===== src/rtl/alu_pkg.sv =====
// Shared definitions for the 16-bit sequencer that drives the external 8-bit ALU slice:
// ALU opcodes and mode, the 16-bit command set, and the sequencer state type.
package alu_pkg;

    localparam logic [3:0] OP_ADD  = 4'b0000;
    localparam logic [3:0] OP_SUB  = 4'b0001;
    localparam logic [3:0] OP_INC  = 4'b0010;
    localparam logic [3:0] OP_DEC  = 4'b0011;
    localparam logic [3:0] OP_ADC  = 4'b0100;
    localparam logic [3:0] OP_SBB  = 4'b0101;
    localparam logic [3:0] OP_PASS = 4'b0110;
    localparam logic [3:0] OP_OR   = 4'b0111;
    localparam logic [3:0] OP_AND  = 4'b1000;
    localparam logic [3:0] OP_NOT  = 4'b1001;
    localparam logic [3:0] OP_XOR  = 4'b1010;
    localparam logic [3:0] OP_SHL  = 4'b1011;
    localparam logic [3:0] OP_SHR  = 4'b1100;
    localparam logic [3:0] OP_ASR  = 4'b1101;
    localparam logic [3:0] OP_ROL  = 4'b1110;
    localparam logic [3:0] OP_ROR  = 4'b1111;

    localparam logic MODE_ARITH = 1'b0;
    localparam logic MODE_LOGIC = 1'b1;

    typedef enum logic [3:0] {
        CMD_ADD = 4'd0,
        CMD_SUB = 4'd1,
        CMD_CMP = 4'd2,
        CMD_INC = 4'd3,
        CMD_AND = 4'd4,
        CMD_OR  = 4'd5,
        CMD_XOR = 4'd6,
        CMD_NOT = 4'd7,
        CMD_SHL = 4'd8,
        CMD_SHR = 4'd9
    } cmd_op_e;

    typedef enum logic [2:0] {
        ST_IDLE,
        ST_LO,
        ST_HI,
        ST_FIX,
        ST_DONE
    } state_e;

    function automatic logic cmd_legal(input logic [3:0] op);
        return op <= 4'(CMD_SHR);
    endfunction

    function automatic logic alu_mode_of(input logic [3:0] opcode);
        logic m;
        m = MODE_ARITH;
        case (opcode)
            OP_ADD, OP_SUB, OP_INC, OP_DEC, OP_ADC, OP_SBB, OP_PASS: m = MODE_ARITH;
            OP_OR, OP_AND, OP_NOT, OP_XOR, OP_SHL, OP_SHR, OP_ASR, OP_ROL, OP_ROR: m = MODE_LOGIC;
        endcase
        return m;
    endfunction

    // The high pass of ADD/INC chains the low carry through ADC; SUB/CMP never use SBB
    // because the slice ignores cin there, so the borrow is repaired by a separate DEC pass.
    function automatic logic [3:0] pass_opcode(input cmd_op_e op, input logic hi_pass);
        logic [3:0] opcode;
        opcode = OP_PASS;
        case (op)
            CMD_ADD:          opcode = hi_pass ? OP_ADC : OP_ADD;
            CMD_SUB, CMD_CMP: opcode = OP_SUB;
            CMD_INC:          opcode = hi_pass ? OP_ADC : OP_INC;
            CMD_AND:          opcode = OP_AND;
            CMD_OR:           opcode = OP_OR;
            CMD_XOR:          opcode = OP_XOR;
            CMD_NOT:          opcode = OP_NOT;
            CMD_SHL:          opcode = OP_SHL;
            CMD_SHR:          opcode = OP_SHR;
            default:          opcode = OP_PASS;
        endcase
        return opcode;
    endfunction

endpackage


===== src/rtl/alu16_flag_merge.sv =====
// Combines the per-pass results of a 16-bit command into the final V/Z/N/C flags.
module alu16_flag_merge
    import alu_pkg::*;
#(
    parameter int DATA_W = 16
) (
    input  cmd_op_e           op,
    input  logic              a15,
    input  logic              b15,
    input  logic              a0,
    input  logic [DATA_W-1:0] res,
    input  logic              hi_c,
    output logic              v,
    output logic              z,
    output logic              n,
    output logic              c
);

    logic r15;

    assign r15 = res[DATA_W-1];

    // hi_c is the high-pass carry for ADD/INC and the accumulated borrow for SUB/CMP.
    always_comb begin
        z = (res == '0);
        n = r15;
        v = 1'b0;
        c = 1'b0;
        case (op)
            CMD_ADD: begin
                c = hi_c;
                v = ~(a15 ^ b15) & (a15 ^ r15);
            end
            CMD_INC: begin
                c = hi_c;
                v = ~a15 & r15;
            end
            CMD_SUB: begin
                c = hi_c;
                v = (a15 ^ b15) & (a15 ^ r15);
            end
            CMD_CMP: begin
                c = ~hi_c;
                v = (a15 ^ b15) & (a15 ^ r15);
            end
            CMD_SHL: c = a15;
            CMD_SHR: c = a0;
            default: ;
        endcase
    end

endmodule


===== src/rtl/alu16_seq.sv =====
// Sequences 16-bit commands through the external 8-bit ALU in low/high/fix passes.
// Optional macro ALU16_SEQ_STICKY_V_EN adds a sticky overflow flag (sticky_v/sticky_clr).
module alu16_seq
    import alu_pkg::*;
#(
    parameter int ALU_W  = 8,
    parameter int DATA_W = 2 * ALU_W
) (
    input  logic              clk,
    input  logic              rst,
    input  logic              cmd_valid,
    output logic              cmd_ready,
    input  logic [3:0]        cmd_op,
    input  logic [DATA_W-1:0] cmd_a,
    input  logic [DATA_W-1:0] cmd_b,
    output logic              rsp_valid,
    input  logic              rsp_ready,
    output logic [DATA_W-1:0] rsp_f,
    output logic              rsp_v,
    output logic              rsp_z,
    output logic              rsp_n,
    output logic              rsp_c,
    output logic              rsp_err,
    output logic [ALU_W-1:0]  alu_a,
    output logic [ALU_W-1:0]  alu_b,
    output logic              alu_cin,
    output logic [3:0]        alu_op,
    output logic              alu_mode,
    input  logic [ALU_W-1:0]  alu_f,
    input  logic              alu_v,
    input  logic              alu_z,
    input  logic              alu_n,
    input  logic              alu_c
`ifdef ALU16_SEQ_STICKY_V_EN
    ,
    output logic              sticky_v,
    input  logic              sticky_clr
`endif
);

    state_e            state_q, state_d;
    cmd_op_e           op_q, op_d;
    logic [ALU_W-1:0]  a_hi_q, a_hi_d;
    logic [ALU_W-1:0]  b_hi_q, b_hi_d;
    logic              a7_q, a7_d;
    logic              a0_q, a0_d;
    logic [DATA_W-1:0] res_q, res_d;
    logic              lo_c_q, lo_c_d;
    logic              hi_c_q, hi_c_d;

    logic [ALU_W-1:0]  alu_a_q, alu_a_d;
    logic [ALU_W-1:0]  alu_b_q, alu_b_d;
    logic              alu_cin_q, alu_cin_d;
    logic [3:0]        alu_op_q, alu_op_d;
    logic              alu_mode_q, alu_mode_d;

    logic [DATA_W-1:0] rsp_f_q, rsp_f_d;
    logic              rsp_v_q, rsp_v_d;
    logic              rsp_z_q, rsp_z_d;
    logic              rsp_n_q, rsp_n_d;
    logic              rsp_c_q, rsp_c_d;
    logic              rsp_err_q, rsp_err_d;

    logic              finish;
    logic              load_err;
    logic              is_sub;
    logic              m_v, m_z, m_n, m_c;
    logic              unused_alu_flags;

    assign unused_alu_flags = alu_v ^ alu_z ^ alu_n;

    assign cmd_ready = (state_q == ST_IDLE);
    assign rsp_valid = (state_q == ST_DONE);
    assign is_sub    = (op_q == CMD_SUB) || (op_q == CMD_CMP);

    assign alu_a    = alu_a_q;
    assign alu_b    = alu_b_q;
    assign alu_cin  = alu_cin_q;
    assign alu_op   = alu_op_q;
    assign alu_mode = alu_mode_q;

    assign rsp_f   = rsp_f_q;
    assign rsp_v   = rsp_v_q;
    assign rsp_z   = rsp_z_q;
    assign rsp_n   = rsp_n_q;
    assign rsp_c   = rsp_c_q;
    assign rsp_err = rsp_err_q;

    // Sequencer: each state captures the slice result of the pass issued on the previous edge
    // and registers the ALU inputs for the next pass.
    always_comb begin
        state_d    = state_q;
        op_d       = op_q;
        a_hi_d     = a_hi_q;
        b_hi_d     = b_hi_q;
        a7_d       = a7_q;
        a0_d       = a0_q;
        res_d      = res_q;
        lo_c_d     = lo_c_q;
        hi_c_d     = hi_c_q;
        alu_a_d    = alu_a_q;
        alu_b_d    = alu_b_q;
        alu_cin_d  = alu_cin_q;
        alu_op_d   = alu_op_q;
        alu_mode_d = alu_mode_q;
        finish     = 1'b0;
        load_err   = 1'b0;

        case (state_q)
            ST_IDLE: begin
                if (cmd_valid) begin
                    if (cmd_legal(cmd_op)) begin
                        op_d       = cmd_op_e'(cmd_op);
                        a_hi_d     = cmd_a[DATA_W-1:ALU_W];
                        b_hi_d     = cmd_b[DATA_W-1:ALU_W];
                        a7_d       = cmd_a[ALU_W-1];
                        a0_d       = cmd_a[0];
                        res_d      = '0;
                        lo_c_d     = 1'b0;
                        hi_c_d     = 1'b0;
                        alu_a_d    = cmd_a[ALU_W-1:0];
                        alu_b_d    = cmd_b[ALU_W-1:0];
                        alu_cin_d  = 1'b0;
                        alu_op_d   = pass_opcode(cmd_op_e'(cmd_op), 1'b0);
                        alu_mode_d = alu_mode_of(alu_op_d);
                        state_d    = ST_LO;
                    end else begin
                        load_err = 1'b1;
                        state_d  = ST_DONE;
                    end
                end
            end
            ST_LO: begin
                res_d[ALU_W-1:0] = alu_f;
                lo_c_d           = alu_c;
                alu_a_d          = a_hi_q;
                alu_b_d          = b_hi_q;
                alu_cin_d        = 1'b0;
                alu_op_d         = pass_opcode(op_q, 1'b1);
                alu_mode_d       = alu_mode_of(alu_op_d);
                if (op_q == CMD_ADD) begin
                    alu_cin_d = alu_c;
                end
                if (op_q == CMD_INC) begin
                    alu_b_d   = '0;
                    alu_cin_d = alu_c;
                end
                state_d = ST_HI;
            end
            ST_HI: begin
                res_d[DATA_W-1:ALU_W] = alu_f;
                hi_c_d                = alu_c;
                if (op_q == CMD_SHL) begin
                    res_d[ALU_W] = alu_f[0] | a7_q;
                end
                if (op_q == CMD_SHR) begin
                    res_d[ALU_W-1] = res_q[ALU_W-1] | a_hi_q[0];
                end
                if (is_sub && lo_c_q) begin
                    alu_a_d    = alu_f;
                    alu_b_d    = '0;
                    alu_cin_d  = 1'b0;
                    alu_op_d   = OP_DEC;
                    alu_mode_d = MODE_ARITH;
                    state_d    = ST_FIX;
                end else begin
                    finish  = 1'b1;
                    state_d = ST_DONE;
                end
            end
            ST_FIX: begin
                res_d[DATA_W-1:ALU_W] = alu_f;
                hi_c_d                = hi_c_q | alu_c;
                finish                = 1'b1;
                state_d               = ST_DONE;
            end
            ST_DONE: begin
                if (rsp_ready) begin
                    state_d = ST_IDLE;
                end
            end
            default: state_d = ST_IDLE;
        endcase
    end

    alu16_flag_merge #(
        .DATA_W (DATA_W)
    ) u_flag_merge (
        .op   (op_q),
        .a15  (a_hi_q[ALU_W-1]),
        .b15  (b_hi_q[ALU_W-1]),
        .a0   (a0_q),
        .res  (res_d),
        .hi_c (hi_c_d),
        .v    (m_v),
        .z    (m_z),
        .n    (m_n),
        .c    (m_c)
    );

    // Response registers are loaded from the next-state result so they are valid on entry to DONE.
    always_comb begin
        rsp_f_d   = rsp_f_q;
        rsp_v_d   = rsp_v_q;
        rsp_z_d   = rsp_z_q;
        rsp_n_d   = rsp_n_q;
        rsp_c_d   = rsp_c_q;
        rsp_err_d = rsp_err_q;
        if (finish) begin
            rsp_f_d   = (op_q == CMD_CMP) ? '0 : res_d;
            rsp_v_d   = m_v;
            rsp_z_d   = m_z;
            rsp_n_d   = m_n;
            rsp_c_d   = m_c;
            rsp_err_d = 1'b0;
        end else if (load_err) begin
            rsp_f_d   = '0;
            rsp_v_d   = 1'b0;
            rsp_z_d   = 1'b0;
            rsp_n_d   = 1'b0;
            rsp_c_d   = 1'b0;
            rsp_err_d = 1'b1;
        end else if (rsp_valid && rsp_ready) begin
            rsp_f_d   = '0;
            rsp_v_d   = 1'b0;
            rsp_z_d   = 1'b0;
            rsp_n_d   = 1'b0;
            rsp_c_d   = 1'b0;
            rsp_err_d = 1'b0;
        end
    end

    always_ff @(posedge clk) begin
        if (rst) begin
            state_q    <= ST_IDLE;
            op_q       <= CMD_ADD;
            a_hi_q     <= '0;
            b_hi_q     <= '0;
            a7_q       <= 1'b0;
            a0_q       <= 1'b0;
            res_q      <= '0;
            lo_c_q     <= 1'b0;
            hi_c_q     <= 1'b0;
            alu_a_q    <= '0;
            alu_b_q    <= '0;
            alu_cin_q  <= 1'b0;
            alu_op_q   <= '0;
            alu_mode_q <= 1'b0;
            rsp_f_q    <= '0;
            rsp_v_q    <= 1'b0;
            rsp_z_q    <= 1'b0;
            rsp_n_q    <= 1'b0;
            rsp_c_q    <= 1'b0;
            rsp_err_q  <= 1'b0;
        end else begin
            state_q    <= state_d;
            op_q       <= op_d;
            a_hi_q     <= a_hi_d;
            b_hi_q     <= b_hi_d;
            a7_q       <= a7_d;
            a0_q       <= a0_d;
            res_q      <= res_d;
            lo_c_q     <= lo_c_d;
            hi_c_q     <= hi_c_d;
            alu_a_q    <= alu_a_d;
            alu_b_q    <= alu_b_d;
            alu_cin_q  <= alu_cin_d;
            alu_op_q   <= alu_op_d;
            alu_mode_q <= alu_mode_d;
            rsp_f_q    <= rsp_f_d;
            rsp_v_q    <= rsp_v_d;
            rsp_z_q    <= rsp_z_d;
            rsp_n_q    <= rsp_n_d;
            rsp_c_q    <= rsp_c_d;
            rsp_err_q  <= rsp_err_d;
        end
    end

`ifdef ALU16_SEQ_STICKY_V_EN
    logic sticky_v_q, sticky_v_d;

    // A set on the response handshake takes priority over a simultaneous clear.
    always_comb begin
        sticky_v_d = sticky_v_q;
        if (sticky_clr) begin
            sticky_v_d = 1'b0;
        end
        if (rsp_valid && rsp_ready && rsp_v_q) begin
            sticky_v_d = 1'b1;
        end
    end

    always_ff @(posedge clk) begin
        if (rst) begin
            sticky_v_q <= 1'b0;
        end else begin
            sticky_v_q <= sticky_v_d;
        end
    end

    assign sticky_v = sticky_v_q;
`endif

endmodule


===== config.mk =====
export PLATFORM = ihp-sg13g2
export DESIGN_NAME = alu16_seq
export DESIGN_NICKNAME = d
export VERILOG_FILES = /design/src/rtl/alu_pkg.sv /design/src/rtl/alu16_flag_merge.sv /design/src/rtl/alu16_seq.sv
export SDC_FILE = /design/constraint.sdc
export NUM_CORES = 1
export LEC_CHECK = 0
export BUFFER_PORTS_ARGS = -buffer_cell sg13g2_buf_1
export CAP_MARGIN = 10
export CORE_MARGIN = 35
export CORE_UTILIZATION = 40
export CTS_CLUSTER_SIZE = 7
export DETAILED_ROUTE_END_ITERATION = 16
export SLEW_MARGIN = 30
export SYNTH_ARGS = -nofsm -noshare
export SYNTH_HDL_FRONTEND = slang
export SYNTH_HIERARCHICAL = 1
export SYNTH_SLANG_ARGS = --single-unit

===== constraint.sdc =====
create_clock -name clk -period 2 [get_ports clk]
set_clock_uncertainty 0.05 [all_clocks]
set_input_delay 0.4 -clock clk [delete_from_list [all_inputs] [get_ports clk]]
set_output_delay 0.4 -clock clk [all_outputs]
set_load 0.03 [all_outputs]

# [Word-level counts from Yosys, hierarchy flattened]
# Memory sizes are Yosys's and may differ from the RTL's. A register that Yosys moved wholly into a read port is not among the register bits.
# Cells that the tools add are included.
[totals] n_memories=4 out_inout_bits=45 romBits=160 word_cells=128 reg_bits=86
[op_classes] reduce_logical=17 n_eq_ne=13 n_lt_le_gt_ge=1 n_bitwise=11 muxes=62
[mem_list] name="(no name shown)" depth=16 width=4 rd=1 rd_clocked_by_memory_dff=0 wr=0 line="alu_pkg.sv:65" source="case (op)"
[mem_list] name="(no name shown)" depth=16 width=4 rd=1 rd_clocked_by_memory_dff=1 wr=0 line="alu_pkg.sv:65"
[mem_list] name="(no name shown)" depth=16 width=1 rd=1 rd_clocked_by_memory_dff=0 wr=0 line="alu_pkg.sv:53" source="case (opcode)"
[mem_list] name="(no name shown)" depth=16 width=1 rd=1 rd_clocked_by_memory_dff=0 wr=0 line="alu_pkg.sv:53"
[op_table] cell="16-bit 2-to-1 mux" count=6
[op_table] cell="8-bit one-hot mux with 3 select lines" count=3
[op_table] cell="8-bit 2-to-1 mux" count=7
[op_table] cell="4-bit 2-to-1 mux" count=9
[op_table] cell="1-bit 2-to-1 mux" count=22
[op_table] cell="16-bit zero test" count=1
[op_table] cell="1-bit one-hot mux with 3 select lines" count=5
[op_table] cell="3-bit one-hot mux with 5 select lines" count=1
[op_table] cell="7-bit one-hot mux with 2 select lines" count=1
[op_table] cell="3-bit 2-to-1 mux" count=4
[op_table] cell="4-bit one-hot mux with 3 select lines" count=1
[op_table] cell="4-bit by 2-bit equality test with 1-bit output, second input constant" count=2
[op_table] cell="4-bit equality test, second input constant" count=2
[op_table] cell="3-bit by 2-bit equality test with 1-bit output, second input constant" count=2
[op_table] cell="3-bit AND reduction" count=2
[op_table] cell="3-bit nonzero test" count=2
[op_table] cell="4-bit by 1-bit equality test with 1-bit output, second input constant" count=1
[op_table] cell="4-bit less-or-equal comparator, second input constant" count=1
[op_table] cell="4-bit zero test" count=1
[op_table] cell="2-bit by 1-bit inequality test with 1-bit output, second input constant" count=2
[op_table] cell="2-bit inequality test, second input constant" count=2
[op_table] cell="1-bit one-hot mux with 2 select lines" count=2
[op_table] cell="1-bit one-hot mux with 4 select lines" count=1
[op_table] cell="4-bit AND reduction" count=1
[op_table] cell="13 further kinds" count=23

# [Longest topological paths before layout]
# Gate-level depths: netlist (run 1).
[depth] depth_word=8 depth_mapped=13

# [By module]
# The synthesis (run 1) kept the hierarchy.
[by_module_without_submodules] mod="alu16_seq" instances=1 cells_per_inst=520 area_each_um2=8348.4 seq_area_each_um2=4409.0
[by_module_without_submodules] mod="alu16_flag_merge" instances=1 cells_per_inst=24 area_each_um2=239.5 seq_area_each_um2=0.0

# [Worst setup path after synthesis (run 1)]
# Ideal clock, no wire load.
[synth_path] path_type="in2reg" startpoint="input cmd_op[2]" endpoint="register rsp_z_q, in the netlist rsp_z" path_buffers=3 slack_ns=0.221 path_stages=12 arrival_ns=1.611 setup_time_ns=0.117 required_time_ns=1.833 cell_sequence="buf_4 > o21ai_1 > buf_2 > and2_1 > o21ai_1 > buf_1 > a221oi_1 > inv_1 > nor4_1 > and4_1 > a22oi_1 > inv_1"
[synth_between] elab_chain_len=6 elab_cells_between_ends=13 classes_between="order compare: 1; mux: 10; reduce/logical: 2"
[synth_rtl] item="start, declared" line="alu16_seq.sv:13" source="input logic [3:0] cmd_op,"
[synth_rtl] item="4-bit less-or-equal comparator" line="alu_pkg.sv:47" source="return op <= 4'(CMD_SHR);"
[synth_rtl] item="16-bit 2-to-1 mux" line="alu16_seq.sv:112" source="if (cmd_legal(cmd_op)) begin"
[synth_rtl] item="16-bit 2-to-1 mux" line="alu16_seq.sv:111" source="if (cmd_valid) begin"
[synth_rtl] item="1-bit one-hot mux with 3 select lines" line="alu16_seq.sv:109" source="case (state_q)"
[synth_rtl] item="via res_d[7]" line="alu16_seq.sv:47" source="logic [DATA_W-1:0] res_q, res_d;"
[synth_rtl] item="16-bit zero test" line="alu16_flag_merge.sv:25" source="z = (res == '0);"
[synth_rtl] item="via m_z" line="alu16_seq.sv:67" source="logic m_v, m_z, m_n, m_c;"
[synth_rtl] item="1-bit 2-to-1 mux" line="alu16_seq.sv:209" source="if (finish) begin"
[synth_rtl] item="end signal, assigned" line="alu16_seq.sv:272" source="rsp_z_q <= rsp_z_d;"
[synth_rtl] item="end, declared" line="alu16_seq.sv:59" source="logic rsp_z_q, rsp_z_d;"
# The timed path passes the listed nets, and every way through them passes these cells.
# A chain may end at the register's enable or synchronous reset.

# [Worst setup path in the final report (run 1)]
[layout_path] startpoint="register state_q[0]" endpoint="output rsp_valid"
[layout_between] elab_chain_len=1
[layout_rtl] item="start, declared" line="alu16_seq.sv:41" source="state_e state_q, state_d;"
[layout_rtl] item="start signal, assigned" line="alu16_seq.sv:256" source="state_q <= state_d;"
[layout_rtl] item="3-bit equality test" line="alu16_seq.sv:73" source="assign rsp_valid = (state_q == ST_DONE);"
[layout_rtl] item="end, declared" line="alu16_seq.sv:16" source="output logic rsp_valid,"
# Every way passes these cells.

==> results of run 1 <==
-- registers in the layout (all words and copies together), names as in the netlist, named ones only --
register,flops
rsp_f,16
rsp_v,1
lo_c_q,1
b_hi_q,8
a0_q,1
hi_c_q,1
a7_q,1
alu_cin,1
res_q,16
rsp_c,1
rsp_n,1
state_q,3
rsp_err,1
alu_op,4
rsp_z,1
a_hi_q,8
alu_b,8
alu_a,8
op_q,4
alu_mode,1
-- worst max-delay path, delay by kind of cell, from the launching register on --
kind | cells | cell delay [ns]
buffers and inverters | 3 | 0.41
and+or+nand+nor | 2 | 0.32
DFF | 1 | 0.24
-- power groups by stage --
| stage | Combinational (uW) | Sequential (uW) | Clock, uW |
|---|---|---|---|
| 2_1_floorplan | 380 | 2710 | 0 |
| 3_3_place_gp | 589 | 2660 | 0 |
| 3_5_place_dp | 599 | 2670 | 0 |
| 4_1_cts | 601 | 2640 | 1790 |
| 5_1_grt | 670 | 2650 | 1860 |
| 6_report | 599 | 2640 | 1760 |
-- through the flow --
| step | power [uW] | utilization (%) | hold slack (ns) |
|---|---|---|---|
| 2_1_floorplan | 3090 | - | 0.226 |
| 3_3_place_gp | 3250 | 47.2 | 0.224 |
| 3_5_place_dp | 3260 | 47.2 | 0.227 |
| 4_1_cts | 5030 | 50.9 | 0.208 |
| 5_1_grt | 5180 | 50.9 | 0.190 |
| 6_report | 5010 | 50.9 | 0.223 |
-- final cells by class --
type                            instances  area, um2  share of cell area (%)
Clock buffer                           17        749                    7.00
Inverter                               36        196                    1.83
Multi-Input combinational cell        366       3500                    32.7
Sequential cell                        90       4410                    41.2
Timing Repair Buffer                  157       1160                    10.8
Clock inverter                          6       32.7                   0.305
Tie cell                               90        653                    6.10
-- final timing paths --
| check | start | endpoint | depth (start not counted) |
|---|---|---|---|
| max | state_q[0]$_SDFFE_PP0P_ | rsp_valid | 5 |
| min | cmd_a[10] | a_hi_q[2]$_SDFFE_PP0P_ | 3 |
| max reg2reg | state_q[0]$_SDFFE_PP0P_ | flop | 7 |
| min reg2reg | rsp_f[8]$_SDFFE_PP0P_ | rsp_f[8]$_SDFFE_PP0P_ | 2 |
-- cells by family (layout without fill, tap and decap cells) --
| family | count (synthesis) | in the layout | share of synthesized area (%) |
|---|---|---|---|
| simple gates | 222 | 222 | 22.8 |
| buf+inv | 87 | 216 | 7.82 |
| mux | 5 | 5 | 1.06 |
| flops | 90 | 90 | 51.3 |
| compound gates | 134 | 134 | 16.0 |
| other cells | 1 | 90 | 0.0845 |
| xor+xnor | 5 | 5 | 0.845 |
-- cells in the mapped netlist --
cell type | instances | share of area [%]
nor2_1 | 39 | 3.3
inv_1 | 36 | 2.3
or3_1 | 4 | 0.59
a221oi_1 | 14 | 2.4
nor3_1 | 11 | 1.2
a21oi_2 | 1 | 0.17
and4_1 | 2 | 0.34
and2_1 | 5 | 0.53
nand2_1 | 75 | 6.3
nand4_1 | 1 | 0.13
a22oi_1 | 41 | 5.2
o21ai_1 | 36 | 3.8
buf_1 | 30 | 2.5
nand3b_1 | 11 | 1.6
and3_1 | 4 | 0.59
xnor2_1 | 2 | 0.34
or2_1 | 4 | 0.42
nand2b_1 | 23 | 2.4
nor3_2 | 3 | 0.57
buf_4 | 3 | 0.51
nor2b_1 | 14 | 1.5
dfrbpq_1 | 90 | 51
buf_16 | 1 | 0.53
nor4_1 | 7 | 0.89
a21o_1 | 2 | 0.30
buf_2 | 16 | 1.7
nor4_2 | 2 | 0.51
or4_1 | 1 | 0.17
mux2_1 | 5 | 1.1
nand3_1 | 15 | 1.6
buf_8 | 1 | 0.27
xor2_1 | 3 | 0.51
nand2b_2 | 1 | 0.17
tiehi | 1 | 0.085
a21oi_1 | 40 | 4.2
-- layer usage --
| layer | vias to the layer above | track usage [%] | routed length (um) |
|---|---|---|---|
| Metal2 | 1950 | 14.7 | 10900 |
| Metal4 | 2 | 0.109 | 696 |
| Metal5 | - | 0 | 3 |
| Metal1 | 2273 | - | - |
| Metal3 | 105 | 8.57 | 8400 |
==> results.toml, run 1 <==
[synthesis]
syn_area_um2 = 8590
synthCells = 544
yosysWarnings = 4
seq_area_frac_synth_pct = 51.3
synth.avg_cell_area_um2 = 15.8
synth_cell_types = 35
ys_ff_latch = 90

[floorplanning]
dieArea_um2 = 46900
initial_core_util_pct = 40.8
die-width_um = 217
rows = 38
coreArea_um2 = 21000
die_h_um = 217
ios = 97
tapCellCount = 0

[grt]
grt_pass1_vias = 4535
antenna_found_initial = 0
grt_overflow_total = 0
grt_pass1_wl_um = 30800
grtUsageTotal_pct = 5.68
grt_max_degree = 17

[cells_and_area]
n_fill_cell = 1258
instances_no_fill = 762
area_delta_synth_final_pct = 24.6
drive_above_1_share_pct = 3.41
final_cell_area_um2 = 10700
antenna_cells = 0
final_nets = 810
layout_common_cells = "buf_1, dfrbpq_1, tiehi, nand2_1, inv_1"
layout_commonest_cell = "buf_1"

[clock_tree]
ctsLongestPathBuffers = 2
numCtsBuffers = 17
clkTransAtPathRegs_ns = 0.03
cts_post_setup_buffers_inserted = 0
cts_tree = "built"
clk_latency_ns = 0.30
cts_root_buf = "buf_8"
cts_htree_levels = 4
cts.sinks = 90
holdBufCountCts = 0
postCtsResizedCells = 0

[worst_hold_path]
hold_path_class = "input pin to flop"

[power_and_ir_drop]
p_int_uw = 4010
p_sw_uw = 992
leakage_uw = 0.688
sw_frac_of_total_pct = 19.8
vdd_drop_max_v = 0.00576
power_density_nw_per_um2 = 468
pwr-share-clk_pct = 35.2
pwr-share-comb_pct = 12.0
seqPwrFrac_pct = 52.8

[placement]
placed_area_um2 = 9920
dp_hpwl_um = 16600
portBuffers = 93
dp.cells = 739
post-place-ws_ns = 0.0574
gp_congestion = 0.523

[routing]
finalWirelength_um = 20000
first_pass_iters = 4
route.detailed.drc = 0
vias = 4330
viasPerCell = 5.68
drt-wirelength-per-cell_um = 26.3
drt_iter0_markers = 179
antenna_left = 0

[timing]
hold_viol = 0
fin_crit_sh_pct = 86.3
setup_viol = 0
finalWorstSetupSlack_ns = 0.275
slew_headroom_pct = 87.0
worstMarginPinSlew_ns = 0.326
min_period_ns = 1.73
fmax_mhz = 580
grt_setup_unrepaired = "no"
tns_ns = 0
drv_fanout = 1
slew_violations = 0

[critical_path]
cp_max_fo = 8
slowest_stage = "dfrbpq_1"
r2r_slack_ns = 0.34
required_ns = 1.55
crit_chain = "buf_1, nor2_1, nand2_1, inv_1, buf_1"
arrival_ns = 1.28
critPathKind = "flop to output pin"
cpPeakStageDelay_ns = 0.24
worst_setup_path_end_kind = "output pin"
path_common_cell = "buf_1"
crit_path_start_kind = "flop"

[status]
status = "complete, but fails checks"
violations = "max-fanout violations"

[flow_run]
max-cap-violations = 0
No activity file was read; power rests on OpenSTA's default activity.
==> run 2, diff against run 1 <==
- RECOVER_POWER: default -> 100
==> run 2 against run 1 <==
Effect of this change:
- the flow still finishes with violations (max-fanout violations)
- global-route usage unchanged
- sequential power about the same
- sequential share of layout area rose by 0.14 points
- via count up 0.48%
- routed wire length is essentially flat
- final area shrank 0.34%
- combinational power decreased by 1%
- utilization shrank 0.17 points
- critical path type is now flop to flop
- largest power group unchanged
==> results.toml, run 2 (synthesized netlist as in run 1, its figures left out) <==
[floorplanning]
die-width_um = 217
coreArea_um2 = 21000
ios = 97
rows = 38
dieArea_um2 = 46900
die_h_um = 217
initial_core_util_pct = 40.8
tapCellCount = 0

[timing]
drv_fanout = 1
grt_setup_unrepaired = "no"
tns_ns = 0
setup_viol = 0
fin_crit_sh_pct = 87.9
fmax_mhz = 569
worstMarginPinSlew_ns = 0.436
hold_viol = 0
finalWorstSetupSlack_ns = 0.243
slew_headroom_pct = 82.6
slew_violations = 0
min_period_ns = 1.76

[worst_hold_path]
hp-start = "cmd_a[10]"
hold_end = "a_hi_q[2]$_SDFFE_PP0P_"
hold_path_class = "input pin to flop"
hold_depth = 3

[cells_and_area]
final_nets = 810
multi_input_area_um2 = 3480
antenna_cells = 0
n_fill_cell = 1262
seqCellArea_um2 = 4410
layout_commonest_cell = "buf_1"
area_delta_synth_final_pct = 24.1
drive_above_1_share_pct = 2.76
layout_common_cells = "buf_1, dfrbpq_1, tiehi, nand2_1, inv_1"

[routing]
dr_wl_metal3_um = 8330
wl_metal2_um = 11000
drt_iter0_markers = 176
finalWirelength_um = 20000
route.detailed.drc = 0
drt-wirelength-per-cell_um = 26.3
viasPerCell = 5.71
metal4WireLength_um = 658
vias = 4351
antenna_left = 0
first_pass_iters = 5
top_layer_used = "Metal5"

[placement]
portBuffers = 93
gp_congestion = 0.523
post-place-ws_ns = 0.0574
dp_hpwl_um = 16600

[clock_tree]
cts_htree_levels = 4
cts_tree = "built"
cts.sinks = 90
cts_root_buf = "buf_8"
clk_latency_ns = 0.30
cts_post_setup_buffers_inserted = 0
postCtsResizedCells = 0
ctsLongestPathBuffers = 2
numCtsBuffers = 17
holdBufCountCts = 0
clkTransAtPathRegs_ns = 0.03

[power_and_ir_drop]
power_density_nw_per_um2 = 469
seqPwrFrac_pct = 52.9
pwr-share-comb_pct = 11.8
p_sw_uw = 988
pwr-share-clk_pct = 35.3
p_int_uw = 4010
leakage_uw = 0.689
vdd_drop_max_v = 0.00575
sw_frac_of_total_pct = 19.8

[grt]
grt_max_degree = 17
grtUsageTotal_pct = 5.68
grt_overflow_total = 0
antenna_found_initial = 0
grt_pass1_wl_um = 30800
grt_pass1_vias = 4535

[critical_path]
reg2reg_from = "op_q[0]$_SDFFE_PP0P_"
cp_max_fo = 8
critPathKind = "flop to flop"
worst_setup_path_end_kind = "flop"
crit_path_start_kind = "flop"
reg2reg_depth = 8
reg2reg_to = "rsp_f[5]$_SDFFE_PP0P_"
required_ns = 2.11
arrival_ns = 1.87
r2r_slack_ns = 0.24

[status]
violations = "max-fanout violations"
status = "complete, but fails checks"

[flow_run]
max-cap-violations = 0
==> run 2: worst max path at each step <==
stage	start	to	slack [ns]
after global placement	cmd_op[1]	rsp_z$_SDFFE_PP0P_	0.06
final	op_q[0]$_SDFFE_PP0P_	rsp_f[5]$_SDFFE_PP0P_	0.24
after CTS	state_q[0]$_SDFFE_PP0P_	rsp_valid	0.27
after global routing	op_q[0]$_SDFFE_PP0P_	rsp_f[5]$_SDFFE_PP0P_	0.10
after floorplan	cmd_op[2]	rsp_z$_SDFFE_PP0P_	0.22
after detailed placement	cmd_op[1]	rsp_z$_SDFFE_PP0P_	0.06
==> run 2: layer usage <==
| metal | track usage [%] | vias up |
|---|---|---|
| Metal2 | 14.7 | 1958 |
| Metal3 | 8.57 | 111 |
| Metal5 | 0 | - |
| Metal1 | - | 2274 |
| Metal4 | 0.109 | 8 |
==> run 2: per-stage QoR <==
stage               area [um2]  std cells  total power [uW]  hold WS, ns  utilization, %
detailed placement        9920        739              3260        0.227            47.2
global route             10700        762              5180        0.190            50.7
finish                   10700        762              5000        0.223            50.7
global placement          9920        739              3250        0.224            47.2
floorplan                 9240        633              3090        0.226               -
CTS                      10700        762              5030        0.208            50.9
==> run 2: final cells by class <==
cell class,instances,share of cell area (%)
Clock inverter,6,0.306
Clock buffer,17,7.03
Tie cell,90,6.13
Timing Repair Buffer,157,10.7
Sequential cell,90,41.3
Inverter,36,1.84
Multi-Input combinational cell,366,32.7
==> run 2: power groups by stage <==
stage / combinational (uW) / clock, uW / sequential (uW)
floorplan: 380 / 0 / 2710
global placement: 589 / 0 / 2660
detailed placement: 599 / 0 / 2670
CTS: 601 / 1790 / 2640
global route: 663 / 1860 / 2650
finish: 592 / 1760 / 2640
==> run 2: worst max-delay path: stages, from the launching register on <==
cell and delay, ns:
dfrbpq_1 0.26, xnor2_1 0.18, nor4_2 0.21, nor2_1 0.15, nor4_2 0.21, buf_1 0.22, buf_1 0.20, nand2_1 0.09
o21ai_1 0.05
==> run 3, diff against run 2 <==
- BUFFER_PORTS_ARGS: -buffer_cell sg13g2_buf_1 -> default
- CORE_UTILIZATION: 40 -> 60
- DONT_BUFFER_PORTS: default -> 1
- GPL_ROUTABILITY_DRIVEN: default -> 0
- PLACE_DENSITY: default -> 0.79
==> run 3 against run 2 <==
Effect of this change:
- the run still ends with max-fanout violations unresolved
- total power is 16% lower
- clock power is 40% lower
- final cell count is 15% lower
- utilization is 19 points higher
- maximum frequency is 3.3% lower
- first-iteration DRC count is 57% higher
- die area is 23% lower
- non-clock buffer count is 112 lower
==> results.toml, run 3 (synthesized netlist as in run 1, its figures left out) <==
[timing]
finalWorstSetupSlack_ns = 0.183
setup_viol = 0
min_period_ns = 1.82
drv_fanout = 1
fmax_mhz = 550
fin_crit_sh_pct = 90.8
slew_headroom_pct = 83.8
tns_ns = 0
grt_setup_unrepaired = "no"
worstMarginPinSlew_ns = 0.406
hold_viol = 0
slew_violations = 0

[cells_and_area]
layout_common_cells = "dfrbpq_1, tiehi, nand2_1, buf_1, inv_1"
fin_util_pct = 70.2
drive_above_1_share_pct = 3.54
final_nets = 698
n_fill_cell = 643
instances_no_fill = 650
seqCellArea_um2 = 4410
antenna_cells = 0
multi_input_area_um2 = 3480
area_delta_synth_final_pct = 10.7

[routing]
vias = 3985
antenna_left = 0
viasPerCell = 6.13
finalWirelength_um = 19000
drt-wirelength-per-cell_um = 29.2
first_pass_iters = 5
drt_iter0_markers = 276
route.detailed.drc = 0

[clock_tree]
holdBufCountCts = 0
clkTransAtPathRegs_ns = 0.03
numCtsBuffers = 17
cts.sinks = 90
ctsLongestPathBuffers = 2
cts_tree = "built"
cts_root_buf = "buf_4"
cts_htree_levels = 4
postCtsResizedCells = 0
clk_latency_ns = 0.34
cts_post_setup_buffers_inserted = 0

[placement]
dp_hpwl_um = 15500
portBuffers = 0
dp.cells = 627
post-place-ws_ns = 0.156

[floorplanning]
ios = 97
initial_core_util_pct = 63.4
coreArea_um2 = 13600
dieArea_um2 = 36000
die-width_um = 190
tapCellCount = 0
rows = 30
die_h_um = 190

[power_and_ir_drop]
vdd_drop_max_v = 0.00596
power_density_nw_per_um2 = 443
leakage_uw = 0.296

[worst_hold_path]
hold_depth = 1
hold_path_class = "input pin to flop"
hp-start = "rst"
hold_end = "a_hi_q[7]$_SDFFE_PP0P_"

[critical_path]
required_ns = 2.16
crit_path_start_kind = "flop"
critPathKind = "flop to flop"
reg2reg_from = "op_q[1]$_SDFFE_PP0P_"
worst_setup_path_end_kind = "flop"
reg2reg_depth = 8
r2r_slack_ns = 0.18
reg2reg_to = "rsp_n$_SDFFE_PP0P_"
cp_max_fo = 8
arrival_ns = 1.98

[grt]
grt_overflow_total = 0
grt_pass1_wl_um = 28300
antenna_found_initial = 0
grt_max_degree = 75
grtUsageTotal_pct = 6.95
grt_pass1_vias = 3879

[status]
status = "complete, but fails checks"
violations = "max-fanout violations"

[flow_run]
max-cap-violations = 0
run 3: layout make-up:
type / count / share of cell area (%)
inverter: 36 / 2.06
sequential: 90 / 46.4
clock inverter: 6 / 0.343
tie: 90 / 6.87
timing repair buffer: 45 / 3.62
multi-input combinational: 366 / 36.6
clock buffer: 17 / 4.12
run 3: how the worst max path moves through the flow:
stage	startpoint	endpoint	slack [ns]	cells past startpoint
floorplan	cmd_op[2]	rsp_z$_SDFFE_PP0P_	0.22	12
global placement	cmd_op[1]	rsp_z$_SDFFE_PP0P_	0.15	10
detailed placement	cmd_op[1]	rsp_z$_SDFFE_PP0P_	0.16	10
CTS	op_q[1]$_SDFFE_PP0P_	rsp_n$_SDFFE_PP0P_	0.15	8
global route	op_q[1]$_SDFFE_PP0P_	rsp_n$_SDFFE_PP0P_	0.07	8
finish	op_q[1]$_SDFFE_PP0P_	rsp_n$_SDFFE_PP0P_	0.18	8
run 3: metal layers:
layer | track usage (%) | share of wire [%] | wire length [um] | up-vias
Metal3 | 11.0 | 45 | 8510 | 159
Metal4 | 0.0957 | 4.9 | 923 | 0
Metal2 | 17.3 | 50 | 9550 | 1776
Metal1 | - | - | - | 2050
Metal5 | 0 | 0 | 0 | -
run 3: critical path: stages (launching register included):
cell	delay [ns]
dfrbpq_1	0.27
xnor2_1	0.19
nor4_2	0.23
nor2_1	0.15
nor4_2	0.31
buf_8	0.16
buf_1	0.17
a22oi_1	0.11
inv_1	0.05
run 3: stage by stage:
step	instance area (um2)	hold slack [ns]	total power (uW)
5_1_grt	9510	0.0729	4350
2_1_floorplan	9240	0.226	3090
6_report	9510	0.0726	4220
3_5_place_dp	9120	0.240	3180
4_1_cts	9550	0.0890	4240
3_3_place_gp	9120	0.235	3170
run 3: where the power goes:
| group | internal (uW) | switching (uW) | total (uW) |
|---|---|---|---|
| registers | 2590 | 114 | 2710 |
| logic | 171 | 277 | 448 |
| clock network | 612 | 451 | 1060 |
